File: src/rtl/usb_pkg.sv
// Types and constants shared by the USB transmit path (CRC serialiser,
// bit stuffer, NRZI encoder).
package usb_pkg;
  typedef enum logic [1:0] {STF_IDLE, STF_PASS, STF_STUFF} stuff_state_t;

  localparam int USB_STUFF_RUN   = 6;
  localparam int USB_STUFF_CNT_W = 5;

  localparam int USB_PID_W   = 8;
  localparam int USB_ADDR_W  = 7;
  localparam int USB_ENDP_W  = 4;
  localparam int USB_CRC5_W  = 5;
  localparam int USB_CRC16_W = 16;
endpackage

File: src/rtl/bit_stuffer_if.sv
// Serial stream handshake between the CRC serialiser, the bit stuffer and
// the NRZI encoder, plus the per-packet stuffed-bit count.
interface bit_stuffer_if
  import usb_pkg::*;
#(
  parameter int CNT_W = USB_STUFF_CNT_W
);
  logic             in_bit;
  logic             in_valid;
  logic             in_last;
  logic             in_ready;
  logic             out_bit;
  logic             out_valid;
  logic             out_last;
  logic [CNT_W-1:0] stuff_cnt;

  modport master (
    output in_bit, in_valid, in_last,
    input  in_ready, out_bit, out_valid, out_last, stuff_cnt
  );

  modport slave (
    input  in_bit, in_valid, in_last,
    output in_ready, out_bit, out_valid, out_last, stuff_cnt
  );
endinterface

File: src/rtl/ones_run_counter.sv
// Counts consecutive accepted 1s and flags the beat that completes a run of
// RUN_LEN; the counter wraps to zero on that beat.
module ones_run_counter
  import usb_pkg::*;
#(
  parameter int RUN_LEN = USB_STUFF_RUN,
  localparam int W      = $clog2(RUN_LEN + 1)
) (
  input  logic clk,
  input  logic rst,
  input  logic clr,
  input  logic inc,
  input  logic zero,
  output logic run_done
);
  logic [W-1:0] ones_cnt_q;
  logic [W-1:0] ones_cnt_d;

  assign run_done = inc && (ones_cnt_q == W'(RUN_LEN - 1));

  // clr (end of packet) wins over inc so a run finishing on in_last still
  // reports run_done but leaves the counter empty for the next packet.
  always_comb begin
    ones_cnt_d = ones_cnt_q;
    if (clr) begin
      ones_cnt_d = '0;
    end else if (inc) begin
      ones_cnt_d = run_done ? '0 : ones_cnt_q + W'(1);
    end else if (zero) begin
      ones_cnt_d = '0;
    end
  end

  always_ff @(posedge clk) begin
    if (rst) begin
      ones_cnt_q <= '0;
    end else begin
      ones_cnt_q <= ones_cnt_d;
    end
  end
endmodule

File: src/rtl/bit_stuffer.sv
// USB bit stuffer: inserts a 0 after every RUN_LEN consecutive 1s, stalling
// upstream for the inserted cycle; registered outputs feed the NRZI encoder.
module bit_stuffer
  import usb_pkg::*;
#(
  parameter int RUN_LEN = USB_STUFF_RUN,
  parameter int CNT_W   = USB_STUFF_CNT_W
) (
  input  logic          clk,
  input  logic          rst,
  bit_stuffer_if.slave  bus
);
  stuff_state_t     state_q, state_d;
  logic             out_bit_q, out_bit_d;
  logic             out_valid_q, out_valid_d;
  logic             out_last_q, out_last_d;
  logic             last_pend_q, last_pend_d;
  logic [CNT_W-1:0] stuff_cnt_q, stuff_cnt_d;

  logic in_ready;
  logic beat;
  logic run_done;

  assign in_ready = (state_q != STF_STUFF);
  assign beat     = bus.in_valid && in_ready;

  ones_run_counter #(.RUN_LEN(RUN_LEN)) u_ones (
    .clk      (clk),
    .rst      (rst),
    .clr      (beat && bus.in_last),
    .inc      (beat && bus.in_bit),
    .zero     (beat && !bus.in_bit),
    .run_done (run_done)
  );

  always_comb begin
    state_d     = state_q;
    out_bit_d   = 1'b0;
    out_valid_d = 1'b0;
    out_last_d  = 1'b0;
    last_pend_d = last_pend_q;
    stuff_cnt_d = stuff_cnt_q;
    unique case (state_q)
      STF_IDLE, STF_PASS: begin
        if (beat) begin
          out_bit_d   = bus.in_bit;
          out_valid_d = 1'b1;
          if (state_q == STF_IDLE) begin
            stuff_cnt_d = '0;
          end
          // A run ending on in_last hands the last flag to the stuffed 0.
          if (run_done) begin
            state_d     = STF_STUFF;
            last_pend_d = bus.in_last;
          end else begin
            out_last_d = bus.in_last;
            state_d    = bus.in_last ? STF_IDLE : STF_PASS;
          end
        end
      end
      STF_STUFF: begin
        out_valid_d = 1'b1;
        out_last_d  = last_pend_q;
        stuff_cnt_d = (stuff_cnt_q == '1) ? stuff_cnt_q : stuff_cnt_q + CNT_W'(1);
        state_d     = last_pend_q ? STF_IDLE : STF_PASS;
        last_pend_d = 1'b0;
      end
      default: state_d = STF_IDLE;
    endcase
  end

  always_ff @(posedge clk) begin
    if (rst) begin
      state_q     <= STF_IDLE;
      out_bit_q   <= 1'b0;
      out_valid_q <= 1'b0;
      out_last_q  <= 1'b0;
      last_pend_q <= 1'b0;
      stuff_cnt_q <= '0;
    end else begin
      state_q     <= state_d;
      out_bit_q   <= out_bit_d;
      out_valid_q <= out_valid_d;
      out_last_q  <= out_last_d;
      last_pend_q <= last_pend_d;
      stuff_cnt_q <= stuff_cnt_d;
    end
  end

  assign bus.in_ready  = in_ready;
  assign bus.out_bit   = out_bit_q;
  assign bus.out_valid = out_valid_q;
  assign bus.out_last  = out_last_q;
  assign bus.stuff_cnt = stuff_cnt_q;
endmodule

File: src/flat_wrapper.sv
// flat-port wrapper written by rule: the top's interface ports become plain ports
module bit_stuffer_flat import usb_pkg::*;
#(
  parameter int RUN_LEN = USB_STUFF_RUN,
  parameter int CNT_W   = USB_STUFF_CNT_W
)
  (clk, rst, bus_in_bit, bus_in_valid, bus_in_last, bus_in_ready, bus_out_bit, bus_out_valid, bus_out_last, bus_stuff_cnt);
  bit_stuffer_if #(.CNT_W(CNT_W)) bus_i ();
  input  logic clk;
  input  logic rst;
  input wire logic [$bits(bus_i.in_bit)-1:0] bus_in_bit;
  input wire logic [$bits(bus_i.in_valid)-1:0] bus_in_valid;
  input wire logic [$bits(bus_i.in_last)-1:0] bus_in_last;
  output wire logic [$bits(bus_i.in_ready)-1:0] bus_in_ready;
  output wire logic [$bits(bus_i.out_bit)-1:0] bus_out_bit;
  output wire logic [$bits(bus_i.out_valid)-1:0] bus_out_valid;
  output wire logic [$bits(bus_i.out_last)-1:0] bus_out_last;
  output wire logic [$bits(bus_i.stuff_cnt)-1:0] bus_stuff_cnt;
  assign bus_i.in_bit = bus_in_bit;
  assign bus_i.in_valid = bus_in_valid;
  assign bus_i.in_last = bus_in_last;
  assign bus_in_ready = bus_i.in_ready;
  assign bus_out_bit = bus_i.out_bit;
  assign bus_out_valid = bus_i.out_valid;
  assign bus_out_last = bus_i.out_last;
  assign bus_stuff_cnt = bus_i.stuff_cnt;
  bit_stuffer #(.RUN_LEN(RUN_LEN), .CNT_W(CNT_W)) u_core (.clk(clk), .rst(rst), .bus(bus_i));
endmodule
File: config.mk
export PLATFORM = asap7
export DESIGN_NAME = bit_stuffer_flat
export DESIGN_NICKNAME = d
export VERILOG_FILES = /design/src/rtl/usb_pkg.sv /design/src/rtl/bit_stuffer_if.sv /design/src/rtl/ones_run_counter.sv /design/src/rtl/bit_stuffer.sv /design/src/flat_wrapper.sv
export SDC_FILE = /design/constraint.sdc
export NUM_CORES = 1
export LEC_CHECK = 0
export ABC_CLOCK_PERIOD_IN_PS = 280
export BUFFER_PORTS_ARGS = -buffer_cell BUFx4_ASAP7_75t_R
export CORE_ASPECT_RATIO = 0.6
export CORE_MARGIN = 2
export CORE_UTILIZATION = 35
export CORNER = TC
export CTS_BUF_LIST = BUFx8_ASAP7_75t_R
export CTS_CLUSTER_SIZE = 28
export DETAILED_ROUTE_END_ITERATION = 10
export PLACE_DENSITY = 0.58
export RECOVER_POWER = 100
export SYNTH_ARGS = -nofsm -noshare
export SYNTH_HDL_FRONTEND = slang
export SYNTH_SLANG_ARGS = --single-unit
File: constraint.sdc
# times in ps, capacitances in fF
create_clock -name clk -period 280 [get_ports clk]
set_input_delay 42 -clock clk [delete_from_list [all_inputs] [get_ports clk]]
set_output_delay 42 -clock clk [all_outputs]
set_load 2 [all_outputs]
File: asap7_excerpts/config.mk
# Some lines of asap7/config.mk
# The design's config.mk overrides what is set with ?=.
export DONT_USE_CELLS          = *x1p*_ASAP7* *xp*_ASAP7*
export DONT_USE_CELLS          += SDF* ICG*
export MIN_ROUTING_LAYER       ?= M2
export MIN_CLK_ROUTING_LAYER   ?= M4
export MAX_ROUTING_LAYER       ?= M7
File: asap7_excerpts/tech.lef
# Some lines of asap7/lef/asap7_tech_1x_201209.lef
LAYER M1
  TYPE ROUTING ;
  DIRECTION VERTICAL ;
  PITCH 0.036 ;
  WIDTH 0.018 ;
END M1
LAYER M2
  TYPE ROUTING ;
  DIRECTION HORIZONTAL ;
  WIDTH 0.018 ;
  PITCH 0.045 0.036 ;
END M2
LAYER M3
  TYPE ROUTING ;
  DIRECTION VERTICAL ;
  PITCH 0.036 ;
  WIDTH 0.018 ;
END M3
LAYER M4
  TYPE ROUTING ;
  DIRECTION HORIZONTAL ;
  PITCH 0.048 ;
  WIDTH 0.024 ;
END M4
LAYER M5
  TYPE ROUTING ;
  DIRECTION VERTICAL ;
  PITCH 0.048 ;
  WIDTH 0.024 ;
END M5
LAYER M6
  TYPE ROUTING ;
  DIRECTION HORIZONTAL ;
  PITCH 0.064 ;
  WIDTH 0.032 ;
END M6
LAYER M7
  TYPE ROUTING ;
  DIRECTION VERTICAL ;
  PITCH 0.064 ;
  WIDTH 0.032 ;
  TYPE ROUTING ;
  DIRECTION VERTICAL ;
END M7
# Some lines of asap7/lef/asap7sc7p5t_28_R_1x_220121a.lef
SITE asap7sc7p5t
  CLASS CORE ;
  SIZE 0.054 BY 0.270 ;
END asap7sc7p5t
File: asap7_excerpts/setRC.tcl
# Some lines of asap7/setRC.tcl
# kohm/um and fF/um, for estimates until the routed wires are extracted.
set_layer_rc -layer M2 -resistance 4.62311E-02 -capacitance 1.84542E-01
set_layer_rc -layer M3 -resistance 3.63251E-02 -capacitance 1.53955E-01
set_layer_rc -layer M4 -resistance 2.03083E-02 -capacitance 1.89434E-01
set_layer_rc -layer M5 -resistance 1.93005E-02 -capacitance 1.71593E-01
set_layer_rc -layer M6 -resistance 1.18619E-02 -capacitance 1.76146E-01
set_layer_rc -layer M7 -resistance 1.25311E-02 -capacitance 1.47030E-01
set_wire_rc -signal -resistance 3.23151E-02 -capacitance 1.73323E-01
set_wire_rc -clock -resistance 5.13971E-02 -capacitance 1.44549E-01
File: asap7_excerpts/cells.lib
/* An excerpt, not the whole library; the values are those that the flow read. It holds, for a
   selection of cell families, the type with the most total area after synthesis of run 1. It also
   covers part of the worst setup path after synthesis of run 1. Delay tables are given for some
   arcs of that path. Further tables are examples, with their first few index points only. All files
   have the units and conditions of the first. Other cells, attributes and tables are omitted. */
/* asap7/lib/NLDM/asap7sc7p5t_AO_RVT_TT_nldm_211120.lib.gz */
library (asap7sc7p5t_AO_RVT_TT_nldm_211120) {
  delay_model : table_lookup;
  capacitive_load_unit (1,ff);
  leakage_power_unit : "1pW";
  time_unit : "1ps";
  voltage_unit : "1V";
  nom_temperature : 25;
  nom_voltage : 0.7;
  operating_conditions (PVT_0P7V_25C) {
    process : 1;
    temperature : 25;
    voltage : 0.7;
  }
  cell (AOI21x1_ASAP7_75t_R) {
    area : 0.11664;
    leakage_power () {
      value : 126.959;
    }
    pin (Y) {
      direction : output;
      function : "(!A1 * !B) + (!A2 * !B)";
      max_capacitance : 23.04;
    }
    pin (A1) {
      direction : input;
      capacitance : 1.11252;
    }
    pin (A2) {
      direction : input;
      capacitance : 0.963289;
    }
    pin (B) {
      direction : input;
      capacitance : 1.13437;
    }
  }
}
/* asap7/lib/NLDM/asap7sc7p5t_INVBUF_RVT_TT_nldm_220122.lib.gz */
library (asap7sc7p5t_INVBUF_RVT_TT_nldm_211120) {
  cell (INVx1_ASAP7_75t_R) {
    area : 0.04374;
    leakage_power () {
      value : 51.1588;
    }
    pin (Y) {
      direction : output;
      function : "!A";
      max_capacitance : 46.08;
    }
    pin (A) {
      direction : input;
      capacitance : 0.619928;
    }
  }
}
/* asap7/lib/NLDM/asap7sc7p5t_OA_RVT_TT_nldm_211120.lib.gz */
library (asap7sc7p5t_OA_RVT_TT_nldm_211120) {
  lu_table_template (delay_template_7x7_x1) {
    variable_1 : input_net_transition;
    variable_2 : total_output_net_capacitance;
  }
  cell (OA211x2_ASAP7_75t_R) {
    area : 0.11664;
    pin (Y) {
      direction : output;
      function : "(A1 * B * C) + (A2 * B * C)";
      max_capacitance : 92.16;
      timing () {
        related_pin : "A2";
        timing_sense : positive_unate;
        timing_type : combinational;
        cell_fall (delay_template_7x7_x1) {
          index_1 ("5, 10, 20, 40, 80, 160, 320");
          index_2 ("1.44, 2.88, 5.76, 11.52, 23.04, 46.08, 92.16");
          values ( \
            "31.5578, 35.5282, 41.8861, 52.5695, 72.0952, 109.872, 184.95", \
            "32.887, 36.8456, 43.1907, 53.945, 73.4635, 111.245, 186.321", \
            "35.7935, 39.7477, 46.1009, 56.8596, 76.3913, 114.163, 189.254", \
            "42.454, 46.3592, 52.7151, 63.1819, 82.8913, 120.75, 195.743", \
            "53.2941, 57.3994, 63.9327, 74.7721, 94.315, 132.015, 206.982", \
            "68.507, 72.948, 79.8174, 90.9587, 110.754, 148.618, 223.711", \
            "90.3945, 95.163, 102.684, 114.278, 134.36, 172.45, 247.637" \
          );
        }
      }
    }
    pin (A1) {
      direction : input;
      capacitance : 0.488092;
    }
    pin (A2) {
      direction : input;
      capacitance : 0.516908;
    }
    pin (B) {
      direction : input;
      capacitance : 0.393812;
    }
    pin (C) {
      direction : input;
      capacitance : 0.404454;
    }
  }
  cell (OA21x2_ASAP7_75t_R) {
    area : 0.10206;
    leakage_power () {
      value : 177.822;
    }
    pin (Y) {
      direction : output;
      function : "(A1 * B) + (A2 * B)";
      max_capacitance : 92.16;
    }
    pin (A1) {
      direction : input;
      capacitance : 0.554684;
    }
    pin (A2) {
      direction : input;
      capacitance : 0.584891;
    }
    pin (B) {
      direction : input;
      capacitance : 0.572654;
    }
  }
}
/* asap7/lib/NLDM/asap7sc7p5t_SEQ_RVT_TT_nldm_220123.lib */
library (asap7sc7p5t_SEQ_RVT_TT_nldm_220123) {
  power_lut_template (passive_power_template_7x1) {
    variable_1 : input_transition_time;
  }
  cell (DFFHQNx1_ASAP7_75t_R) {
    area : 0.2916;
    leakage_power () {
      value : 229.737;
    }
    pin (QN) {
      direction : output;
      function : "IQN";
      max_capacitance : 46.08;
    }
    pin (CLK) {
      direction : input;
      capacitance : 0.474736;
      internal_power () {
        when : "(!D * !QN)";
        fall_power (passive_power_template_7x1) {
          index_1 ("5, 10");
          values ( \
            "0.573837, 0.570405" \
          );
        }
      }
    }
    pin (D) {
      direction : input;
      capacitance : 0.558822;
    }
    ff (IQN,IQNN) {
      clocked_on : "CLK";
      next_state : "!D";
    }
  }
}
/* asap7/lib/NLDM/asap7sc7p5t_SIMPLE_RVT_TT_nldm_211120.lib.gz */
library (asap7sc7p5t_SIMPLE_RVT_TT_nldm_211120) {
  lu_table_template (delay_template_7x7_x1) {
    variable_1 : input_net_transition;
    variable_2 : total_output_net_capacitance;
  }
  cell (OR3x1_ASAP7_75t_R) {
    area : 0.08748;
    leakage_power () {
      value : 98.7865;
    }
    pin (Y) {
      direction : output;
      function : "(A) + (B) + (C)";
      max_capacitance : 46.08;
    }
    pin (A) {
      direction : input;
      capacitance : 0.591509;
    }
    pin (B) {
      direction : input;
      capacitance : 0.553062;
    }
    pin (C) {
      direction : input;
      capacitance : 0.553348;
    }
  }
  cell (OR4x1_ASAP7_75t_R) {
    area : 0.10206;
    pin (Y) {
      direction : output;
      function : "(A) + (B) + (C) + (D)";
      max_capacitance : 46.08;
      timing () {
        related_pin : "D";
        timing_sense : positive_unate;
        timing_type : combinational;
        cell_fall (delay_template_7x7_x1) {
          index_1 ("5, 10, 20, 40, 80, 160, 320");
          index_2 ("0.72, 1.44, 2.88, 5.76, 11.52, 23.04, 46.08");
          values ( \
            "36.674, 40.7448, 47.3437, 58.3922, 78.1093, 115.792, 190.54", \
            "37.6846, 41.7428, 48.3407, 59.393, 79.099, 116.809, 191.546", \
            "39.549, 43.6281, 50.2253, 61.2706, 80.98, 118.685, 193.412", \
            "42.9612, 47.0284, 53.5922, 64.6341, 84.3385, 122.039, 196.768", \
            "47.8582, 52.0525, 58.8766, 70.0989, 89.9795, 127.712, 202.461", \
            "54.7942, 59.236, 66.3184, 77.8726, 98.0583, 136.125, 210.858", \
            "65.7483, 70.5089, 78.165, 90.1969, 110.737, 148.931, 224.166" \
          );
        }
      }
    }
    pin (A) {
      direction : input;
      capacitance : 0.596175;
    }
    pin (B) {
      direction : input;
      capacitance : 0.551855;
    }
    pin (C) {
      direction : input;
      capacitance : 0.547777;
    }
    pin (D) {
      direction : input;
      capacitance : 0.567232;
    }
  }
}
Use of the excerpt's cells after synthesis of run 1
cells by type
  library cell      count  area of all instances (um2)
  DFFHQNx1          14     4.082
  OA21x2            9      0.919
  INVx1             19     0.831
  AOI21x1           5      0.583
  OR3x1             6      0.525
  OR4x1             5      0.510
  OA211x2           4      0.467
  other types (16)  33     3.412
  total             95     11.329

Worst setup path after synthesis of run 1, arc by arc
No wires, ideal clock.

start of the path
  kind = register -> register
  clock arrival at the launching flip-flop = 0.0 ps

arc by arc
  library cell  timing arc  edges         input slew (ps)  load (fF)  cell delay (ps)  output arrival (ps)
  DFFHQNx1      CLK to QN   rise to fall  0.0              2.58       55.5             55.5
  OR4x1         D to Y      fall to fall  32.9             2.06       48.6             104.1
  OR2x2         B to Y      fall to fall  23.5             1.09       27.5             131.6
  OA211x2       A2 to Y     fall to fall  10.4             0.95       31.7             163.3
  OAI21x1       A2 to Y     fall to rise  13.9             0.56       12.0             175.3

end of the path
  data arrival time = 175.3 ps
  required time = 259.4 ps
  setup slack = 84.1 ps

==> results of run 1 <==
==> logic make-up after synthesis <==
family                 share of synthesized area
and+or+nand+nor                            0.260
AOI/OAI and AO/OA                          0.254
buffers and inverters                      0.126
DFF                                        0.360
==> registers in the layout (all words and copies together) (netlist names) <==
signal                    flops
u_core.bus.stuff_cnt          5
u_core.bus.out_last           1
u_core.u_ones.ones_cnt_q      3
u_core.bus.out_bit            1
u_core.bus.out_valid          1
u_core.state_q                2
u_core.last_pend_q            1
==> layout make-up <==
type	instances	area, um2
Timing Repair Buffer	14	1.40
Tap cell	30	0.875
Sequential cell	14	4.08
Fill cell	138	15.7
Inverter	21	0.948
Clock buffer	4	0.700
Multi-Input combinational cell	56	5.82
==> metal layers <==
layer  GRT usage  share of wire  vias to the layer above
M1             -              -                      350
M2        0.0729           0.44                      411
M3        0.0472           0.40                       44
M4        0.0210          0.098                       13
M5        0.0113          0.047                        0
M6             0              0                        0
M7             0              0                        -
==> final timing paths <==
check | start | endpoint | depth (start not counted)
setup / recovery | u_core.state_q[0]$_SDFFE_PP0P_ | bus_in_ready | 2
hold / removal | rst | u_core.bus.stuff_cnt[0]$_SDFFE_PP0P_ | 2
setup reg to reg | u_core.state_q[1]$_SDFFE_PP0P_ | u_core.u_ones.ones_cnt_q[1]$_SDFFE_PP0P_ | 4
hold reg to reg | u_core.bus.stuff_cnt[2]$_SDFFE_PP0P_ | u_core.bus.stuff_cnt[2]$_SDFFE_PP0P_ | 1
==> where the power goes <==
part / switching, mW / internal, mW / total, mW
sequential: 0.00130 / 0.0608 / 0.0621
clock: 0.0203 / 0.0482 / 0.0685
combinational: 0.00666 / 0.00647 / 0.0131
==> cell usage after synthesis <==
cell	number	area share
INVx1	19	0.073
DFFHQNx1	14	0.36
OA21x2	9	0.081
OR3x1	6	0.046
AOI21x1	5	0.051
OR4x1	5	0.045
AND4x1	4	0.036
OA211x2	4	0.041
AND2x2	3	0.023
AND3x1	3	0.023
NAND2x1	3	0.023
OAI21x1	3	0.031
OR2x2	3	0.023
AO21x1	2	0.015
BUFx6f	2	0.026
INVx2	2	0.010
NOR2x1	2	0.015
AND5x1	1	0.010
AOI211x1	1	0.015
AOI221x1	1	0.018
BUFx2	1	0.0064
BUFx4f	1	0.010
NAND3x1	1	0.014
==> per-stage QoR <==
stage / worst slack, ps / hold WS, ps / instance area (um2) / std cells / util
3_5_place_dp: 76.6 / 65.6 / 13.1 / 135 / 0.445
4_1_cts: 31.4 / 25.2 / 13.8 / 139 / 0.469
6_report: 31.1 / 25.2 / 13.8 / 139 / 0.468
5_1_grt: 21.0 / 26.4 / 13.8 / 139 / 0.468
3_3_place_gp: 75.8 / 65.5 / 13.1 / 135 / 0.445
2_1_floorplan: 84.1 / 43.9 / 11.3 / 95 / -
==> critical path, cell delays in order (launching register included) <==
cell	delay, ps
DFFHQNx1	76
NAND2x1	47
BUFx4	40
==> impl_metrics.yaml, run 1 <==
clocking:
  hold_buffers: 0
  path_clk_slew_ps: 13
  cts-buffers-inserted: 3
  cts.repair.resized: 0
  postCtsSetupBuffers: 0
  cts.sinks: 14
  ctsRootBufferMaster: "BUFx8"
  htree_levels: 1
  clk_latency_ps: 43
  clock_path_buffers: 2
  cts_tree: "done"
routing:
  vias: 818
  m2_length_um: 95
  viasPerCell: 5.88
  drt_iter0_markers: 13
  routedWlPerCell_um: 1.55
  drt_pass1_iterations: 2
  postRouteAntennaNets: 0
  m4_length_um: 21
  drc_errors: 0
  wl_m3_um: 87
  wl_um: 215
floorplan:
  die-area_um2: 95.4
  core-area_um2: 29.5
  die_x_um: 11.3
  placementRows: 15
  start_util: 0.384
  io-pin-count: 14
  die_y_um: 8.41
sta:
  max_slew.worst_pin.slew_ps: 67.5
  rsz0062_at_grt: "no"
  setup_violations: 0
  skew_ps: 1.18
  period_minus_slack_ps: 249
  relSlewSlack: 0.789
  report.final.slew_viol_count: 0
  finalHoldViolations: 0
  final.setup.tns_ps: 0
  min_period_over_period: 0.889
  fmax_mhz: 4020
power:
  p_total_mw: 0.144
  max-vdd-ir-drop_mv: 1.76
  powerDensity_mw_per_mm2: 10400
  leakagePower_nw: 12.8
synthesis:
  synth_area_um2: 11.3
  ys_seq_area_frac: 0.360
  synth_cell_types: 23
  avgSynthCellArea_um2: 0.119
  ys_seq_elements: 14
  ys_warn_count: 1
  syn-num-nets: 100
  syn_inst: 95
run:
  cap_violations: 0
worst_setup_path:
  cp-end-kind: "output port"
  arrival_ps: 207
  worstPathMaxFanout: 8
  crit_path_start_kind: "register"
  rrSetupSlack_ps: 75
  setup.worst_path.class: "reg -> out"
  critPathRequiredTime_ps: 238
placed_design:
  hpwl_um: 164
  io_buffer_count: 13
  place_congestion: 0.481
grt:
  grt_max_degree: 12
  grt_overflow: 0
  grt_usage: 0.0308
  grt_pass1_wl_um: 368
  grt_pass1_vias: 741
layout:
  antenna_cells: 0
  areaGrowthSynthToFinish_pct: 22.0
  finalNetCount: 115
  drive_gt1_frac: 0.358
  layout_common_cells: "INVx1 (19), DFFHQNx1 (14), BUFx4 (13)"
  mostFrequentLayoutCell: "INVx1"
status:
  status: "completed"
hold_path:
  hold_path_class: "in -> reg"
Power figures use the tool's default switching activity.
==> inputs of run 2 (changes only) <==
--- a/config.mk
+++ b/config.mk
@@ -5,7 +5,7 @@
 export SDC_FILE = /design/constraint.sdc
 export NUM_CORES = 1
 export LEC_CHECK = 0
-export ABC_CLOCK_PERIOD_IN_PS = 280
+export ABC_CLOCK_PERIOD_IN_PS = 255
 export BUFFER_PORTS_ARGS = -buffer_cell BUFx4_ASAP7_75t_R
 export CORE_ASPECT_RATIO = 0.6
 export CORE_MARGIN = 2
==> constraint.sdc (replaced) <==
# times in ps, capacitances in fF
create_clock -name clk -period 255 [get_ports clk]
set_input_delay 38.25 -clock clk [delete_from_list [all_inputs] [get_ports clk]]
set_output_delay 38.25 -clock clk [all_outputs]
set_load 2 [all_outputs]
==> run 2 against run 1 <==
Effect of this change: sequential power is 9.8% higher; via count increased by 2.7%; sequential share of layout area unchanged; hold slack got worse by 2.9 ps; non-clock buffer count did not move; die area stayed put; register-to-register slack worse by 30 ps; cell area unchanged; combinational power grew 9%; power up 9.7%; core utilization did not move; critical path type unchanged; critical endpoint unchanged.
==> impl_metrics.yaml, run 2 (synthesized netlist as in run 1, its figures left out) <==
routing:
  drc_errors: 0
  m4_length_um: 21
  routedWlPerCell_um: 1.51
  wl_um: 210
  viasPerCell: 6.04
  drt_pass1_iterations: 2
  m2_length_um: 97
  vias: 840
  drt_iter0_markers: 6
  route.top_layer_used: "M5"
  postRouteAntennaNets: 0
  wl_m3_um: 79
sta:
  rsz0062_at_grt: "no"
  finalHoldViolations: 0
  skew_ps: 1.15
  min_period_over_period: 0.967
  final.setup.tns_ps: 0
  setup_violations: 0
  max_slew.worst_pin.slew_ps: 68.9
  fmax_mhz: 4060
  report.final.slew_viol_count: 0
  relSlewSlack: 0.785
  period_minus_slack_ps: 247
hold_path:
  hold_depth: 2
  hold_path_class: "in -> reg"
  whs_endpoint: "u_core.bus.stuff_cnt[0]$_SDFFE_PP0P_"
  hold_path_startpoint: "rst"
placed_design:
  io_buffer_count: 13
  hpwl_um: 166
  place_congestion: 0.487
  place_inst: 135
clocking:
  cts.repair.resized: 0
  htree_levels: 1
  hold_buffers: 0
  cts.sinks: 14
  cts-buffers-inserted: 3
  path_clk_slew_ps: 13
  postCtsSetupBuffers: 0
  cts_tree: "done"
  clock_path_buffers: 2
  clk_latency_ps: 43
  ctsRootBufferMaster: "BUFx8"
worst_setup_path:
  rr_startpoint: "u_core.state_q[1]$_SDFFE_PP0P_"
  slowest_delay_ps: 76
  setup.worst_path.class: "reg -> out"
  critPathRequiredTime_ps: 217
  crit_path_cell_trace: "NAND2x1 -> BUFx4"
  crit_family: "flip-flops"
  arrival_ps: 208
  worst-r2r-cell-count: 4
  reg2reg_to: "u_core.u_ones.ones_cnt_q[2]$_SDFFE_PP0P_"
  rrSetupSlack_ps: 44
  worstPathMaxFanout: 8
  crit_path_start_kind: "register"
  path_buf_inv: 1
  cp_slowest_cell: "DFFHQNx1"
  cp-end-kind: "output port"
status:
  status: "completed"
power:
  powerDensity_mw_per_mm2: 11400
  max-vdd-ir-drop_mv: 3.19
  leakagePower_nw: 12.8
grt:
  grt_max_degree: 12
  grt_overflow: 0
  grt_usage: 0.0294
  grt_pass1_wl_um: 345
  grt_pass1_vias: 721
floorplan:
  start_util: 0.384
  io-pin-count: 14
  die_x_um: 11.3
  placementRows: 15
  core-area_um2: 29.5
  die_y_um: 8.41
  die-area_um2: 95.4
layout:
  fin_cells: 139
  largest_reg_flops: 5
  mostFrequentLayoutCell: "INVx1"
  areaGrowthSynthToFinish_pct: 22.0
  fillCellCount: 152
  finalNetCount: 115
  layout_common_cells: "INVx1 (19), DFFHQNx1 (14), BUFx4 (13)"
  antenna_cells: 0
  drive_gt1_frac: 0.358
run:
  cap_violations: 0
[run 2: worst max-delay path by stage]
stage                                                     from  cells after the start  slack (ps)                                        to
final                           u_core.state_q[0]$_SDFFE_PP0P_                      2           8                              bus_in_ready
after global routing            u_core.state_q[0]$_SDFFE_PP0P_                      2           2                              bus_in_ready
after CTS                       u_core.state_q[0]$_SDFFE_PP0P_                      2           8                              bus_in_ready
after detailed placement        u_core.state_q[1]$_SDFFE_PP0P_                      4          48  u_core.u_ones.ones_cnt_q[2]$_SDFFE_PP0P_
after global placement          u_core.state_q[1]$_SDFFE_PP0P_                      4          51  u_core.u_ones.ones_cnt_q[1]$_SDFFE_PP0P_
after floorplan           u_core.bus.stuff_cnt[3]$_SDFFE_PP0P_                      4          59      u_core.bus.stuff_cnt[1]$_SDFFE_PP0P_
[run 2: worst reg2reg max path: cells and delay by family (launching register included)]
family	cells	stage delay, ps
flops	1	63
buf+inv	1	36
compound gates	2	65
simple gates	1	36
[run 2: final cells by class]
cell class | count | area (um2) | share of cell area
repair buffers | 14 | 1.40 | 0.101
inverters | 21 | 0.948 | 0.0686
multi-input cells | 56 | 5.82 | 0.421
clock buffers | 4 | 0.700 | 0.0506
flip-flops and latches | 14 | 4.08 | 0.295
well taps | 30 | 0.875 | 0.0633
[run 2: where the power goes]
part / switching (mW) / internal (mW)
registers: 0.00142 / 0.0667
clock network: 0.0223 / 0.0529
logic: 0.00717 / 0.00710
total: 0.0309 / 0.127
[run 2: routing by layer]
layer,up-vias,global-route usage
M7,-,0
M6,0,0
M5,0,0.0135
M4,15,0.0201
M3,45,0.0418
M2,430,0.0706
M1,350,-
[run 2: through the flow]
| stage | area [um2] | setup slack, ps | total power, mW | hold WS (ps) | util |
|---|---|---|---|---|---|
| floorplan | 11.3 | 59.1 | 0.0812 | 40.1 | - |
| global route | 13.8 | 1.63 | 0.162 | 24.2 | 0.468 |
| finish | 13.8 | 8.49 | 0.158 | 22.4 | 0.468 |
| CTS | 13.8 | 7.84 | 0.159 | 21.4 | 0.469 |
| detailed placement | 13.1 | 48.1 | 0.0842 | 66.1 | 0.445 |
| global placement | 13.1 | 50.9 | 0.0844 | 67.0 | 0.445 |
==> inputs of run 3 (changes only) <==
--- a/config.mk
+++ b/config.mk
@@ -14,7 +14,7 @@
 export CTS_BUF_LIST = BUFx8_ASAP7_75t_R
 export CTS_CLUSTER_SIZE = 28
 export DETAILED_ROUTE_END_ITERATION = 10
-export PLACE_DENSITY = 0.58
+export PLACE_DENSITY = 0.59
 export RECOVER_POWER = 100
 export SYNTH_ARGS = -nofsm -noshare
 export SYNTH_HDL_FRONTEND = slang
==> run 3 against run 2 <==
Effect of this change: clock skew up 0.30 ps; sequential cell count unchanged; largest power group is now sequential cells; critical path depth unchanged; clock power down 20%; cell count down 0.72%; non-clock buffer count unchanged; sequential power about the same; cell area down 1.3%; count of clock-buffer cells in the layout down 1; power down 9.6%; global-route usage down 0.11 points.
==> impl_metrics.yaml, run 3 (synthesized netlist as in run 1, its figures left out) <==
power:
  p_total_mw: 0.143
  max-vdd-ir-drop_mv: 2.07
  powerDensity_mw_per_mm2: 10400
  leakagePower_nw: 12.6
worst_setup_path:
  arrival_ps: 207
  cp-end-kind: "output port"
  worstPathMaxFanout: 8
  critPathRequiredTime_ps: 217
  setup.worst_path.class: "reg -> out"
  crit_path_start_kind: "register"
clocking:
  ctsRootBufferMaster: "BUFx8"
  cts.sinks: 14
  hold_buffers: 0
  clock_path_buffers: 2
  path_clk_slew_ps: 12
  postCtsSetupBuffers: 0
  htree_levels: 1
  cts-buffers-inserted: 3
  cts_tree: "done"
  cts.repair.resized: 0
  clk_latency_ps: 43
sta:
  rsz0062_at_grt: "no"
  report.final.slew_viol_count: 0
  fmax_mhz: 4080
  min_period_over_period: 0.961
  finalHoldViolations: 0
  max_slew.worst_pin.slew_ps: 67.8
  period_minus_slack_ps: 245
  final.setup.tns_ps: 0
  setup_violations: 0
  skew_ps: 1.45
  relSlewSlack: 0.788
layout:
  fin_cells: 138
  fillCellCount: 161
  finalNetCount: 115
  areaGrowthSynthToFinish_pct: 20.5
  mostFrequentLayoutCell: "INVx1"
  largest_reg_flops: 5
  layout_common_cells: "INVx1 (19), DFFHQNx1 (14), BUFx4 (13)"
  drive_gt1_frac: 0.352
  antenna_cells: 0
floorplan:
  die_x_um: 11.3
  start_util: 0.384
  core-area_um2: 29.5
  die_y_um: 8.41
  die-area_um2: 95.4
  io-pin-count: 14
  placementRows: 15
grt:
  grt_usage: 0.0283
  busiest_layer: "M2"
  grt_pass1_wl_um: 337
  grt_overflow: 0
  m3_usage: 0.0462
  use_m4: 0.0180
  grt_pass1_vias: 764
  grt_max_degree: 12
  m2_usage: 0.0616
status:
  status: "completed"
routing:
  postRouteAntennaNets: 0
  vias: 812
  routedWlPerCell_um: 1.51
  wl_um: 208
  drc_errors: 0
  drt_pass1_iterations: 2
  drt_iter0_markers: 10
  viasPerCell: 5.88
placed_design:
  io_buffer_count: 13
  place_inst: 135
  hpwl_um: 168
  place_congestion: 0.492
hold_path:
  hold_path_class: "in -> reg"
run:
  cap_violations: 0
-- run 3: changes by cell type in the layout (fill, tap and decap cells not counted), sizes merged --
cell  change
BUF       -1
-- run 3: cell type report --
class,count,area [um2],share of cell area
multi-input combinational,56,5.82,0.426
sequential,14,4.08,0.299
timing repair buffer,14,1.40,0.103
inverter,21,0.948,0.0694
tap,30,0.875,0.0641
clock buffer,3,0.525,0.0385
-- run 3: where the power goes --
part           internal [mW]  leakage, nW  switching (mW)  total (mW)
Sequential            0.0668         3.09         0.00141      0.0682
Clock                 0.0399        0.716          0.0201      0.0599
Combinational        0.00710         8.79         0.00728      0.0144
-- run 3: layer usage --
layer	up-vias	wire length (um)	share of wire
M1	349	-	-
M2	409	91	0.44
M3	42	81	0.39
M4	12	20	0.096
M5	0	14	0.067
M6	0	0	0
M7	-	0	0
-- run 3: worst paths after layout --
kind                                             start                                        to  slack, ps  cells after the start
setup / recovery        u_core.state_q[0]$_SDFFE_PP0P_                              bus_in_ready         10                      2
hold / removal                                     rst      u_core.bus.stuff_cnt[0]$_SDFFE_PP0P_         23                      2
setup reg to reg        u_core.state_q[1]$_SDFFE_PP0P_  u_core.u_ones.ones_cnt_q[2]$_SDFFE_PP0P_         47                      4
hold reg to reg   u_core.bus.stuff_cnt[2]$_SDFFE_PP0P_      u_core.bus.stuff_cnt[2]$_SDFFE_PP0P_         67                      1
-- run 3: stage by stage --
step	hold WS, ps	instance area, um2	utilization	setup slack [ps]
after floorplan	40.1	11.3	-	59.1
after global placement	65.5	13.1	0.445	51.4
after detailed placement	67.0	13.1	0.445	51.7
after CTS	22.5	13.7	0.463	10.3
after global routing	23.5	13.6	0.462	6.26
final	22.7	13.6	0.462	9.83
-- run 3: worst max-delay path, stage by stage (launching register included) --
cell      delay [ps]
DFFHQNx1          75
NAND2x1           47
BUFx4             40
